--- src/rtl/spi_arb_pkg.sv ---
// Shared types and constants for the two-port SPI read arbiter.
package spi_arb_pkg;

  typedef enum logic [2:0] {
    ST_IDLE,
    ST_ISSUE,
    ST_WAIT,
    ST_RESP,
    ST_DRAIN
  } state_t;

  localparam logic PORT_IFETCH = 1'b0;
  localparam logic PORT_DLOAD  = 1'b1;

  localparam logic [7:0] ERR_FILL = 8'hFF;

endpackage

--- src/rtl/spi_read_arbiter.sv ---
// Round-robin arbiter/sequencer sharing one spi_read_byte master between
// instruction fetch (port 0) and data load (port 1), with a done watchdog.
module spi_read_arbiter
  import spi_arb_pkg::*;
#(
  parameter int ADDR_W         = 16,
  parameter int TIMEOUT_CYCLES = 255
) (
  input  logic              clk,
  input  logic              rst_n,
  input  logic              ena,
  input  logic [1:0]        req_valid,
  input  logic [ADDR_W-1:0] req_addr0,
  input  logic [ADDR_W-1:0] req_addr1,
  output logic [1:0]        req_ready,
  output logic [1:0]        resp_valid,
  output logic [7:0]        resp_data,
  output logic              resp_err,
  output logic              spi_start,
  output logic [ADDR_W-1:0] spi_addr,
  input  logic              spi_busy,
  input  logic              spi_done,
  input  logic [7:0]        spi_data
);

  localparam int CNT_W = $clog2(TIMEOUT_CYCLES + 1);
  localparam logic [CNT_W-1:0] CNT_MAX  = CNT_W'(TIMEOUT_CYCLES);
  localparam logic [CNT_W-1:0] CNT_LAST = CNT_W'(TIMEOUT_CYCLES - 1);

  state_t           state, state_nxt;
  logic             owner;
  logic             last_grant;
  logic [CNT_W-1:0] cnt;
  logic             grant_ok;
  logic             win;
  logic             timed_out;

  // Counter is 0 in the first WAIT cycle, so hitting CNT_LAST means the
  // count reaches TIMEOUT_CYCLES on this edge.
  assign timed_out = (cnt == CNT_LAST);

  always_comb begin
    win       = (req_valid == 2'b11) ? ~last_grant : req_valid[PORT_DLOAD];
    grant_ok  = (state == ST_IDLE) && ena && (|req_valid) && !spi_busy;
    req_ready = '0;
    if (grant_ok) req_ready[win] = 1'b1;
    resp_valid = '0;
    if (state == ST_RESP) resp_valid[owner] = 1'b1;
    spi_start = (state == ST_ISSUE);
  end

  always_comb begin
    state_nxt = state;
    case (state)
      ST_IDLE:  if (grant_ok) state_nxt = ST_ISSUE;
      ST_ISSUE: state_nxt = ST_WAIT;
      ST_WAIT:  if (spi_done || timed_out) state_nxt = ST_RESP;
      ST_RESP:  state_nxt = resp_err ? ST_DRAIN : ST_IDLE;
      ST_DRAIN: if (!spi_busy) state_nxt = ST_IDLE;
      default:  state_nxt = ST_IDLE;
    endcase
  end

  always_ff @(posedge clk or negedge rst_n) begin
    if (!rst_n) begin
      state      <= ST_IDLE;
      owner      <= PORT_IFETCH;
      last_grant <= PORT_DLOAD;
      spi_addr   <= '0;
      cnt        <= '0;
      resp_data  <= '0;
      resp_err   <= 1'b0;
    end else begin
      state <= state_nxt;
      if (grant_ok) begin
        owner      <= win;
        last_grant <= win;
        spi_addr   <= win ? req_addr1 : req_addr0;
      end
      if (state == ST_ISSUE) begin
        cnt <= '0;
      end else if (state == ST_WAIT && cnt != CNT_MAX) begin
        cnt <= cnt + CNT_W'(1);
      end
      if (state == ST_WAIT) begin
        if (spi_done) begin
          resp_data <= spi_data;
          resp_err  <= 1'b0;
        end else if (timed_out) begin
          resp_data <= ERR_FILL;
          resp_err  <= 1'b1;
        end
      end
    end
  end

endmodule

--- config.mk ---
export PLATFORM = ihp-sg13g2
export DESIGN_NAME = spi_read_arbiter
export DESIGN_NICKNAME = d
export VERILOG_FILES = /design/src/rtl/spi_arb_pkg.sv /design/src/rtl/spi_read_arbiter.sv
export SDC_FILE = /design/constraint.sdc
export NUM_CORES = 1
export LEC_CHECK = 0
export BUFFER_PORTS_ARGS = -buffer_cell sg13g2_buf_2
export CORE_MARGIN = 20
export CORE_UTILIZATION = 45
export DETAILED_ROUTE_END_ITERATION = 8
export HOLD_SLACK_MARGIN = 0.15
export PLACE_DENSITY = 0.77
export RECOVER_POWER = 25
export SYNTH_ARGS = -nofsm -noshare
export SYNTH_HDL_FRONTEND = slang
export SYNTH_SLANG_ARGS = --single-unit
export TNS_END_PERCENT = 5
--- constraint.sdc ---
create_clock -name clk -period 0.9 [get_ports clk]
set_input_delay 0.18 -clock clk [delete_from_list [all_inputs] [get_ports clk]]
set_output_delay 0.18 -clock clk [all_outputs]
set_load 0.02 [all_outputs]
==> flow_metrics.tcl, run 1 <==
set metrics [dict create \
    status "finished with violations" \
    violations "negative setup slack" \
    wl_per_cell_um 24.01 \
    fin_util_pct 66.99 \
    fp.dieH_um 126.4 \
    switching_power_w 0.001677 \
    clk_latency_ns 0.22 \
    routed_via_density 5.153 \
    holdCritPathClass "input pin to flip-flop" \
    synth-seq-cells 38 \
    cp.arrival_ns 0.92 \
    syn_to_final_growth_pct 42.59 \
    drtIter0Drc 58 \
    clock_path_buffers 2 \
    intPower_w 0.004677 \
    routed-wl-metal4_um 77 \
    skew_ns 0.005239 \
    critical_path_required_ns 0.72 \
    syn_nets 214 \
    max_slew_margin_pct 91.47 \
    combPwrFrac_pct 34.0 \
    finalCriticalPeriod_ns 1.096 \
    place.gp.congestion 0.5650 \
    port-buffer-count 76 \
    worstMarginPinSlew_ns 0.2140 \
    finalSetupViolCount 34 \
    setup.worst_path.start_class "flip-flop" \
    wl_metal2_um 4330 \
    grt_setup_unrepaired "true" \
    cts_tree "done" \
    route.detailed.drc 0 \
    finalCritPeriodShare_pct 121.8 \
    cts_max_level 3 \
    cts_sinks 38 \
    die_width_um 126.4 \
    numCtsBuffers 9 \
    n_fill_cell 343 \
    cap_violations 0 \
    grt_pass1_wl_um 11140 \
    syn_area_per_cell_um2 20.10 \
    synth.distinct_cells 25 \
    vias 1587 \
    num_io_pins 77 \
    clockRootBuffer "buf_4" \
    routed_wl_um 7396 \
    start_util_pct 46.98 \
    path_max_fanout 4 \
    synthCells 167 \
    total_power_w 0.006354 \
    fanout_violations 0 \
    vdd_drop_max_mv 14.31 \
    worst_slack_ns -0.1964 \
    first_global_vias 1696 \
    ant_nets 0 \
    grt_max_degree 9 \
    grt_usage_pct 6.553 \
    synth_sequential_area_ratio_pct 55.47 \
    grt_overflow_total 0 \
    seqPwrFrac_pct 54.4 \
    fmax_ghz 0.9121 \
    maxSlewViolCount 0 \
    num_antenna_cells 0 \
    syn-cell-area_um2 3357 \
    first_pass_iters 3 \
    dp_hpwl_um 5780 \
    dieArea_um2 15970 \
    crit_type "flip-flop to output port" \
    core_area_um2 7145 \
    cellPowerDensity_nw_per_um2 1328 \
    yosysWarnings 1 \
    wl_metal3_um 2988 \
    r2r_slack_ns -0.12 \
    p_leak_nw 185.4 \
    nets 355 \
    end_kind "output port" \
    grt_antenna_before_repair 0 \
    hold_viol 0 \
    drive_gt1_share_pct 37.66 \
    cts.clk_slew.worst_paths_ns 0.04 \
    rows 22 \
    synth_ff_type "dfrbpq_1" \
    p_sw_share_pct 26.40 \
    clkPwrFrac_pct 11.7 \
    nWellTaps 0 \
]
==> stage by stage <==
| step | TNS [ns] | instance area [um^2] | hold WS, ns | std cells | setup WS, ns |
|---|---|---|---|---|---|
| 3_3_place_gp | -3.386 | 4355 | 0.2721 | 282 | -0.1384 |
| 6_report | -2.896 | 4786 | 0.2109 | 308 | -0.1964 |
| 3_5_place_dp | -4.209 | 4355 | 0.2762 | 282 | -0.1678 |
| 5_1_grt | -5.594 | 4786 | 0.1930 | 308 | -0.2778 |
| 2_1_floorplan | -0.4619 | 3368 | 0.2719 | 167 | -0.05647 |
| 4_1_cts | -2.817 | 4727 | 0.2073 | 304 | -0.1956 |
==> final cells by class <==
type                            instances  area, um^2  area share [%]
Inverter                               21       114.3           2.388
Clock buffer                            9       130.6           2.729
Clock inverter                          2       10.89          0.2274
Sequential cell                        38        1867           39.01
Multi-Input combinational cell        101        1297           27.10
Timing Repair Buffer                  137        1366           28.54
==> cells by family after synthesis <==
family                 Yosys count  share of synthesized area [%]
AND/OR/NAND/NOR                 51                          14.81
flip-flops                      38                          55.47
multiplexers                    33                          17.84
buffers and inverters           28                          6.649
AO/OA/AOI/OAI                   17                          5.234
==> path summary, 6_finish.rpt <==
path                                               start                       end  cells past startpoint
worst max-delay path                state[0]$_DFFE_PN0P_              req_ready[1]                      4
worst min-delay path                            spi_done      resp_err$_DFFE_PN0P_                      3
worst max register to register        cnt[4]$_DFFE_PN0P_  resp_data[3]$_DFFE_PN0P_                      6
worst min register to register  resp_data[6]$_DFFE_PN0P_  resp_data[6]$_DFFE_PN0P_                      2
max in group asynchronous                          rst_n        cnt[4]$_DFFE_PN0P_                      2
min in group asynchronous                          rst_n  resp_data[0]$_DFFE_PN0P_                      2
==> what timing repair did <==
action | 4_1_cts | 5_1_grt
setup endpoints to repair | 37 | 41
gates cloned | 0 | 0
gates resized for setup | 14 | 6
endpoints found under the hold margin | 8 | 0
pin swaps | 13 | 4
hold buffers | 8 | 0
setup buffers | 3 | 4
==> cell usage after synthesis, types with 3 or more instances <==
cell | n | share of area [%]
nand2b_1 | 5 | 1.4
nor2b_1 | 3 | 0.81
nor3_1 | 5 | 1.4
buf_4 | 3 | 1.3
and2_1 | 3 | 0.81
nand4_1 | 4 | 1.3
nand2_1 | 3 | 0.65
inv_1 | 21 | 3.4
dfrbpq_1 | 38 | 55
o21ai_1 | 3 | 0.81
and4_1 | 3 | 1.3
a22oi_1 | 9 | 2.9
nor2_1 | 11 | 2.4
and3_1 | 4 | 1.5
mux2_1 | 33 | 18
a21oi_1 | 4 | 1.1
==> flip-flops by register name (all words and copies together) (netlist names) <==
| signal | count |
|---|---|
| cnt | 8 |
| owner | 1 |
| resp_err | 1 |
| spi_addr | 16 |
| resp_data | 8 |
| state | 3 |
| last_grant | 1 |
==> routing by layer <==
metal   global-route usage (%)  vias up  part of all wire (%)
Metal1                       -      891                     -
Metal5                       0        -                     0
Metal2                   17.73      684                    59
Metal3                   9.542       12                    40
Metal4                       0        0                   1.0
==> critical path, cell delays in order (launching register included) <==
cell and delay, ns:
dfrbpq_2 0.19, nor2_2 0.06, and4_2 0.19, nor2b_2 0.15, buf_8 0.10
==> cell usage in the layout (no fill, tap or decap), types with 4 or more instances in the layout <==
master         count
buf_2             81
buf_1             37
dfrbpq_1          35
mux2_1            33
inv_1             23
buf_4             12
a22oi_1            9
nor2_1             8
dlygate4sd3_1      8
buf_8              8
nand2b_1           5
nor2_2             4
nor3_1             4
and3_1             4
nand4_1            4
a21oi_1            4
==> power by group through the flow <==
stage | clock network (W) | registers, W | logic, W
after CTS | 0.000757 | 0.00345 | 0.00213
after global routing | 0.000816 | 0.00351 | 0.00233
after global placement | 0 | 0.00345 | 0.00199
after detailed placement | 0 | 0.00346 | 0.00203
after floorplan | 0 | 0.00375 | 0.000857
final | 0.000741 | 0.00345 | 0.00216
Note: power is estimated with default switching activity, not from simulation.
==> run 2: changes to the inputs <==
--- a/config.mk
+++ b/config.mk
@@ -10,7 +10,7 @@
 export CORE_UTILIZATION = 45
 export DETAILED_ROUTE_END_ITERATION = 8
 export HOLD_SLACK_MARGIN = 0.15
-export PLACE_DENSITY = 0.77
+export PLACE_DENSITY = 0.84
 export RECOVER_POWER = 25
 export SYNTH_ARGS = -nofsm -noshare
 export SYNTH_HDL_FRONTEND = slang
==> flow_metrics.tcl, run 2 (synthesis results as in run 1) <==
set metrics [dict create \
    end_kind "output port" \
    wl_metal3_um 3135 \
    grt_pass1_wl_um 11080 \
    cellPowerDensity_nw_per_um2 1338 \
    worst_slack_ns -0.1829 \
    syn_to_final_growth_pct 41.24 \
    fmax_ghz 0.9234 \
    clock_path_buffers 2 \
    critical_path_required_ns 0.72 \
    fanout_violations 0 \
    path_max_fanout 4 \
    first_global_vias 1743 \
    violations "negative setup slack" \
    num_antenna_cells 0 \
    multi_input_area_um2 1325 \
    routed-wl-metal4_um 130 \
    fp.dieH_um 126.4 \
    cp.arrival_ns 0.90 \
    wl_metal2_um 4036 \
    drtIter0Drc 45 \
    reg.largest.list "spi_addr: 16 flops, cnt: 8 flops, resp_data: 8 flops" \
    clockRootBuffer "buf_4" \
    total_power_w 0.006343 \
    cts_tree "done" \
    nWellTaps 0 \
    grt_antenna_before_repair 0 \
    maxSlewViolCount 0 \
    port-buffer-count 76 \
    place.gp.congestion 0.5496 \
    cpPeakStageDelay_ns 0.20 \
    grt_usage_pct 6.507 \
    path_cells "nor2_2, and4_2, nor2b_2, buf_8" \
    cts.clk_slew.worst_paths_ns 0.04 \
    placed_cells 279 \
    first_pass_iters 5 \
    n_fill_cell 349 \
    hold_viol 0 \
    ant_nets 0 \
    finalCriticalPeriod_ns 1.083 \
    worstMarginPinSlew_ns 0.2468 \
    vdd_drop_max_mv 11.02 \
    holdCritPathClass "input pin to flip-flop" \
    finalCritPeriodShare_pct 120.3 \
    die_width_um 126.4 \
    setup.worst_path.start_class "flip-flop" \
    finalNonFillerCells 304 \
    grt_setup_unrepaired "true" \
    dp_hpwl_um 5619 \
    skew_ns 0.004805 \
    finalSetupViolCount 37 \
    wl_per_cell_um 24.02 \
    dieArea_um2 15970 \
    pre_cts_slack_ns -0.1670 \
    routed_wl_um 7302 \
    grt_max_degree 9 \
    grt_overflow_total 0 \
    max_slew_margin_pct 90.16 \
    clk_latency_ns 0.23 \
    cts_max_level 3 \
    top_register "spi_addr" \
    cts_sinks 38 \
    seq_area_um2 1871 \
    rows 22 \
    status "finished with violations" \
    num_io_pins 77 \
    final_cell_mix "82 x buf_2, 35 x buf_1, 33 x mux2_1, 33 x dfrbpq_1, 23 x inv_1" \
    drive_gt1_share_pct 39.47 \
    numCtsBuffers 9 \
    core_area_um2 7145 \
    crit_type "flip-flop to output port" \
    r2r_slack_ns -0.13 \
    cap_violations 0 \
    nets 351 \
    route.detailed.drc 0 \
    largest_reg_flops 16 \
    p_leak_nw 185.9 \
    vias 1585 \
    routed_via_density 5.214 \
    final_common_cell "buf_2" \
    start_util_pct 46.98 \
    critical-path-slowest-cell "dfrbpq_2" \
]
run 2: changes by cell type in the layout (fill, tap and decap cells not counted), sizes merged:
cell  before  now
buf      138  134
run 2: metrics by stage:
stage,util (%),TNS [ns],hold slack [ns],area (um^2)
floorplan,-,-0.4619,0.2719,3368
global placement,60.26,-3.430,0.2725,4306
detailed placement,60.26,-4.260,0.2770,4306
CTS,65.69,-2.858,0.1729,4694
global route,66.35,-5.294,0.1969,4741
finish,66.35,-3.027,0.2012,4741
run 2: metal layers:
metal	vias up	global-route usage (%)	share of wire, %
Metal4	0	0	1.8
Metal1	882	-	-
Metal2	688	16.15	55
Metal5	-	0	0
Metal3	15	10.57	43
run 2: path summary, 6_finish.rpt:
check                                          from  depth (start not counted)                        to
setup / recovery               state[2]$_DFFE_PN0P_                          4              req_ready[1]
hold / removal                             spi_busy                          4      state[2]$_DFFE_PN0P_
setup reg to reg                 cnt[6]$_DFFE_PN0P_                          5  resp_data[6]$_DFFE_PN0P_
hold reg to reg            resp_data[5]$_DFFE_PN0P_                          2  resp_data[5]$_DFFE_PN0P_
max in group asynchronous                     rst_n                          2  resp_data[5]$_DFFE_PN0P_
min in group asynchronous                     rst_n                          1  spi_addr[14]$_DFFE_PN0P_
run 2: repair_timing:
action / 4_1_cts / 5_1_grt
pin swaps: 17 / 5
endpoints found under the setup margin: 40 / 42
hold buffers: 8 / 0
hold endpoints to repair: 8 / 0
setup buffers: 4 / 2
gates resized for setup: 15 / 13
run 2: area by class of cell:
cell class,count,share of cell area [%]
clock inverter,2,0.2296
clock buffer,9,2.755
sequential,38,39.46
timing repair buffer,133,27.21
inverter,21,2.411
multi-input combinational,101,27.94
run 2: where the power goes:
group | internal [W] | total [W] | switching, W
Sequential | 0.00323 | 0.00346 | 0.000228
Clock | 0.000372 | 0.000738 | 0.000366
Combinational | 0.00107 | 0.00215 | 0.00108
Total | 0.00467 | 0.00634 | 0.00167
run 2: critical path: cells and delay by family, from the launching register on:
family / cells / cell delay, ns
and+or+nand+nor: 3 / 0.39
DFF: 1 / 0.20
buffers and inverters: 1 / 0.09
==> run 3: changes to the inputs <==
--- a/config.mk
+++ b/config.mk
@@ -6,6 +6,7 @@
 export NUM_CORES = 1
 export LEC_CHECK = 0
 export BUFFER_PORTS_ARGS = -buffer_cell sg13g2_buf_2
+export CORE_ASPECT_RATIO = 0.6
 export CORE_MARGIN = 20
 export CORE_UTILIZATION = 45
 export DETAILED_ROUTE_END_ITERATION = 8
==> flow_metrics.tcl, run 3 (synthesis results as in run 1) <==
set metrics [dict create \
    fp.dieH_um 106.9 \
    grt_max_degree 9 \
    critical_path_required_ns 0.72 \
    dp_hpwl_um 5849 \
    place.gp.congestion 0.6070 \
    seq_area_um2 1869 \
    drtIter0Drc 77 \
    path_cells "nor2_2, and4_2, nor2b_2, buf_8" \
    hold_viol 0 \
    violations "negative setup slack" \
    grt_pass1_wl_um 11710 \
    fmax_ghz 0.9113 \
    nWellTaps 0 \
    die_width_um 151.5 \
    cpPeakStageDelay_ns 0.19 \
    worst_slack_ns -0.1973 \
    routed_via_density 5.390 \
    pre_cts_slack_ns -0.1527 \
    max_slew_margin_pct 90.50 \
    start_util_pct 50.05 \
    setup.worst_path.start_class "flip-flop" \
    top_register "spi_addr" \
    clock_path_buffers 2 \
    end_kind "output port" \
    status "finished with violations" \
    cts_sinks 38 \
    first_pass_iters 4 \
    r2r_start "last_grant$_DFFE_PN1P_" \
    reg.largest.list "spi_addr: 16 flops, cnt: 8 flops, resp_data: 8 flops" \
    clk_latency_ns 0.22 \
    route.detailed.drc 0 \
    ant_nets 0 \
    rows 16 \
    grt_usage_pct 6.679 \
    multi_input_area_um2 1330 \
    crit_start "state[0]$_DFFE_PN0P_" \
    clockRootBuffer "buf_4" \
    p_leak_nw 157.9 \
    maxSlewViolCount 0 \
    cts_tree "done" \
    num_antenna_cells 0 \
    crit_type "flip-flop to output port" \
    path_max_fanout 4 \
    num_io_pins 77 \
    largest_reg_flops 16 \
    nets 360 \
    finalCriticalPeriod_ns 1.097 \
    routed_wl_um 7743 \
    finalSetupViolCount 37 \
    finalCritPeriodShare_pct 121.9 \
    final_cell_mix "80 x buf_2, 44 x buf_1, 34 x dfrbpq_1" \
    core_area_um2 6706 \
    port-buffer-count 76 \
    skew_ns 0.006999 \
    n_fill_cell 282 \
    grt_overflow_total 0 \
    critical-path-slowest-cell "dfrbpq_2" \
    cp.arrival_ns 0.92 \
    grt_setup_unrepaired "true" \
    cellPowerDensity_nw_per_um2 1332 \
    cap_violations 0 \
    syn_to_final_growth_pct 44.16 \
    grt_antenna_before_repair 0 \
    vias 1687 \
    first_global_vias 1813 \
    vdd_drop_max_mv 16.18 \
    cts.clk_slew.worst_paths_ns 0.04 \
    drive_gt1_share_pct 38.34 \
    hp-start "spi_busy" \
    holdCritPathClass "input pin to flip-flop" \
    numCtsBuffers 9 \
    final_common_cell "buf_2" \
    fanout_violations 0 \
    dieArea_um2 16200 \
    worstMarginPinSlew_ns 0.2381 \
    cts_max_level 3 \
    fin_tns_setup_ns -2.905 \
    wl_per_cell_um 24.74 \
]
run 3: cell count changes in the layout (fill, tap and decap cells not counted), sizes merged:
| cell | before | now |
|---|---|---|
| buf | 134 | 143 |
run 3: area by class of cell:
| type | instances | share of cell area, % |
|---|---|---|
| sequential | 38 | 38.62 |
| timing repair buffer | 142 | 28.61 |
| multi-input combinational | 101 | 27.48 |
| clock buffer | 9 | 2.700 |
| inverter | 21 | 2.362 |
| clock inverter | 2 | 0.2250 |
run 3: final timing paths:
path	endpoint	slack, ns	cells past startpoint
worst max register to register	spi_addr[0]$_DFFE_PN0P_	-0.13	7
worst min-delay path	state[2]$_DFFE_PN0P_	0.21	4
min in group asynchronous	state[0]$_DFFE_PN0P_	0.30	1
worst min register to register	resp_data[4]$_DFFE_PN0P_	0.29	2
max in group asynchronous	cnt[7]$_DFFE_PN0P_	0.07	3
worst max-delay path	req_ready[1]	-0.20	4
run 3: critical path: cells and delay by family (launching register included):
family        cells  cell delay [ns]
buf+inv           1             0.10
flops             1             0.19
simple gates      3             0.40
run 3: per-layer routing:
metal / up-vias / routed length (um) / GRT usage, %
Metal5: - / 0 / 0
Metal1: 895 / - / -
Metal4: 0 / 155 / 0.1495
Metal3: 26 / 3837 / 11.91
Metal2: 766 / 3750 / 15.13
run 3: power breakdown:
group,switching (W),internal [W],total (W)
Sequential,0.000253,0.00323,0.00348
Clock,0.000374,0.000373,0.000747
Combinational,0.00110,0.00112,0.00222
run 3: through the flow:
stage                     util, %  std cells  area [um^2]  total power (W)  hold WS (ns)
final                       72.16        313         4839         0.006446        0.2144
after detailed placement    66.31        288         4447         0.005540        0.2813
after global routing        72.16        313         4839         0.006775        0.2140
after floorplan                 -        167         3368         0.004611        0.2719
after global placement      66.31        288         4447         0.005495        0.2752
after CTS                   72.05        312         4832         0.006390        0.1935
run 3: timing repair:
action	4_1_cts	5_1_grt
hold buffers	8	0
setup buffers	5	1
hold endpoints to repair	8	0
pin swaps	13	7
resized for setup	15	9
endpoints found under the setup margin	38	41
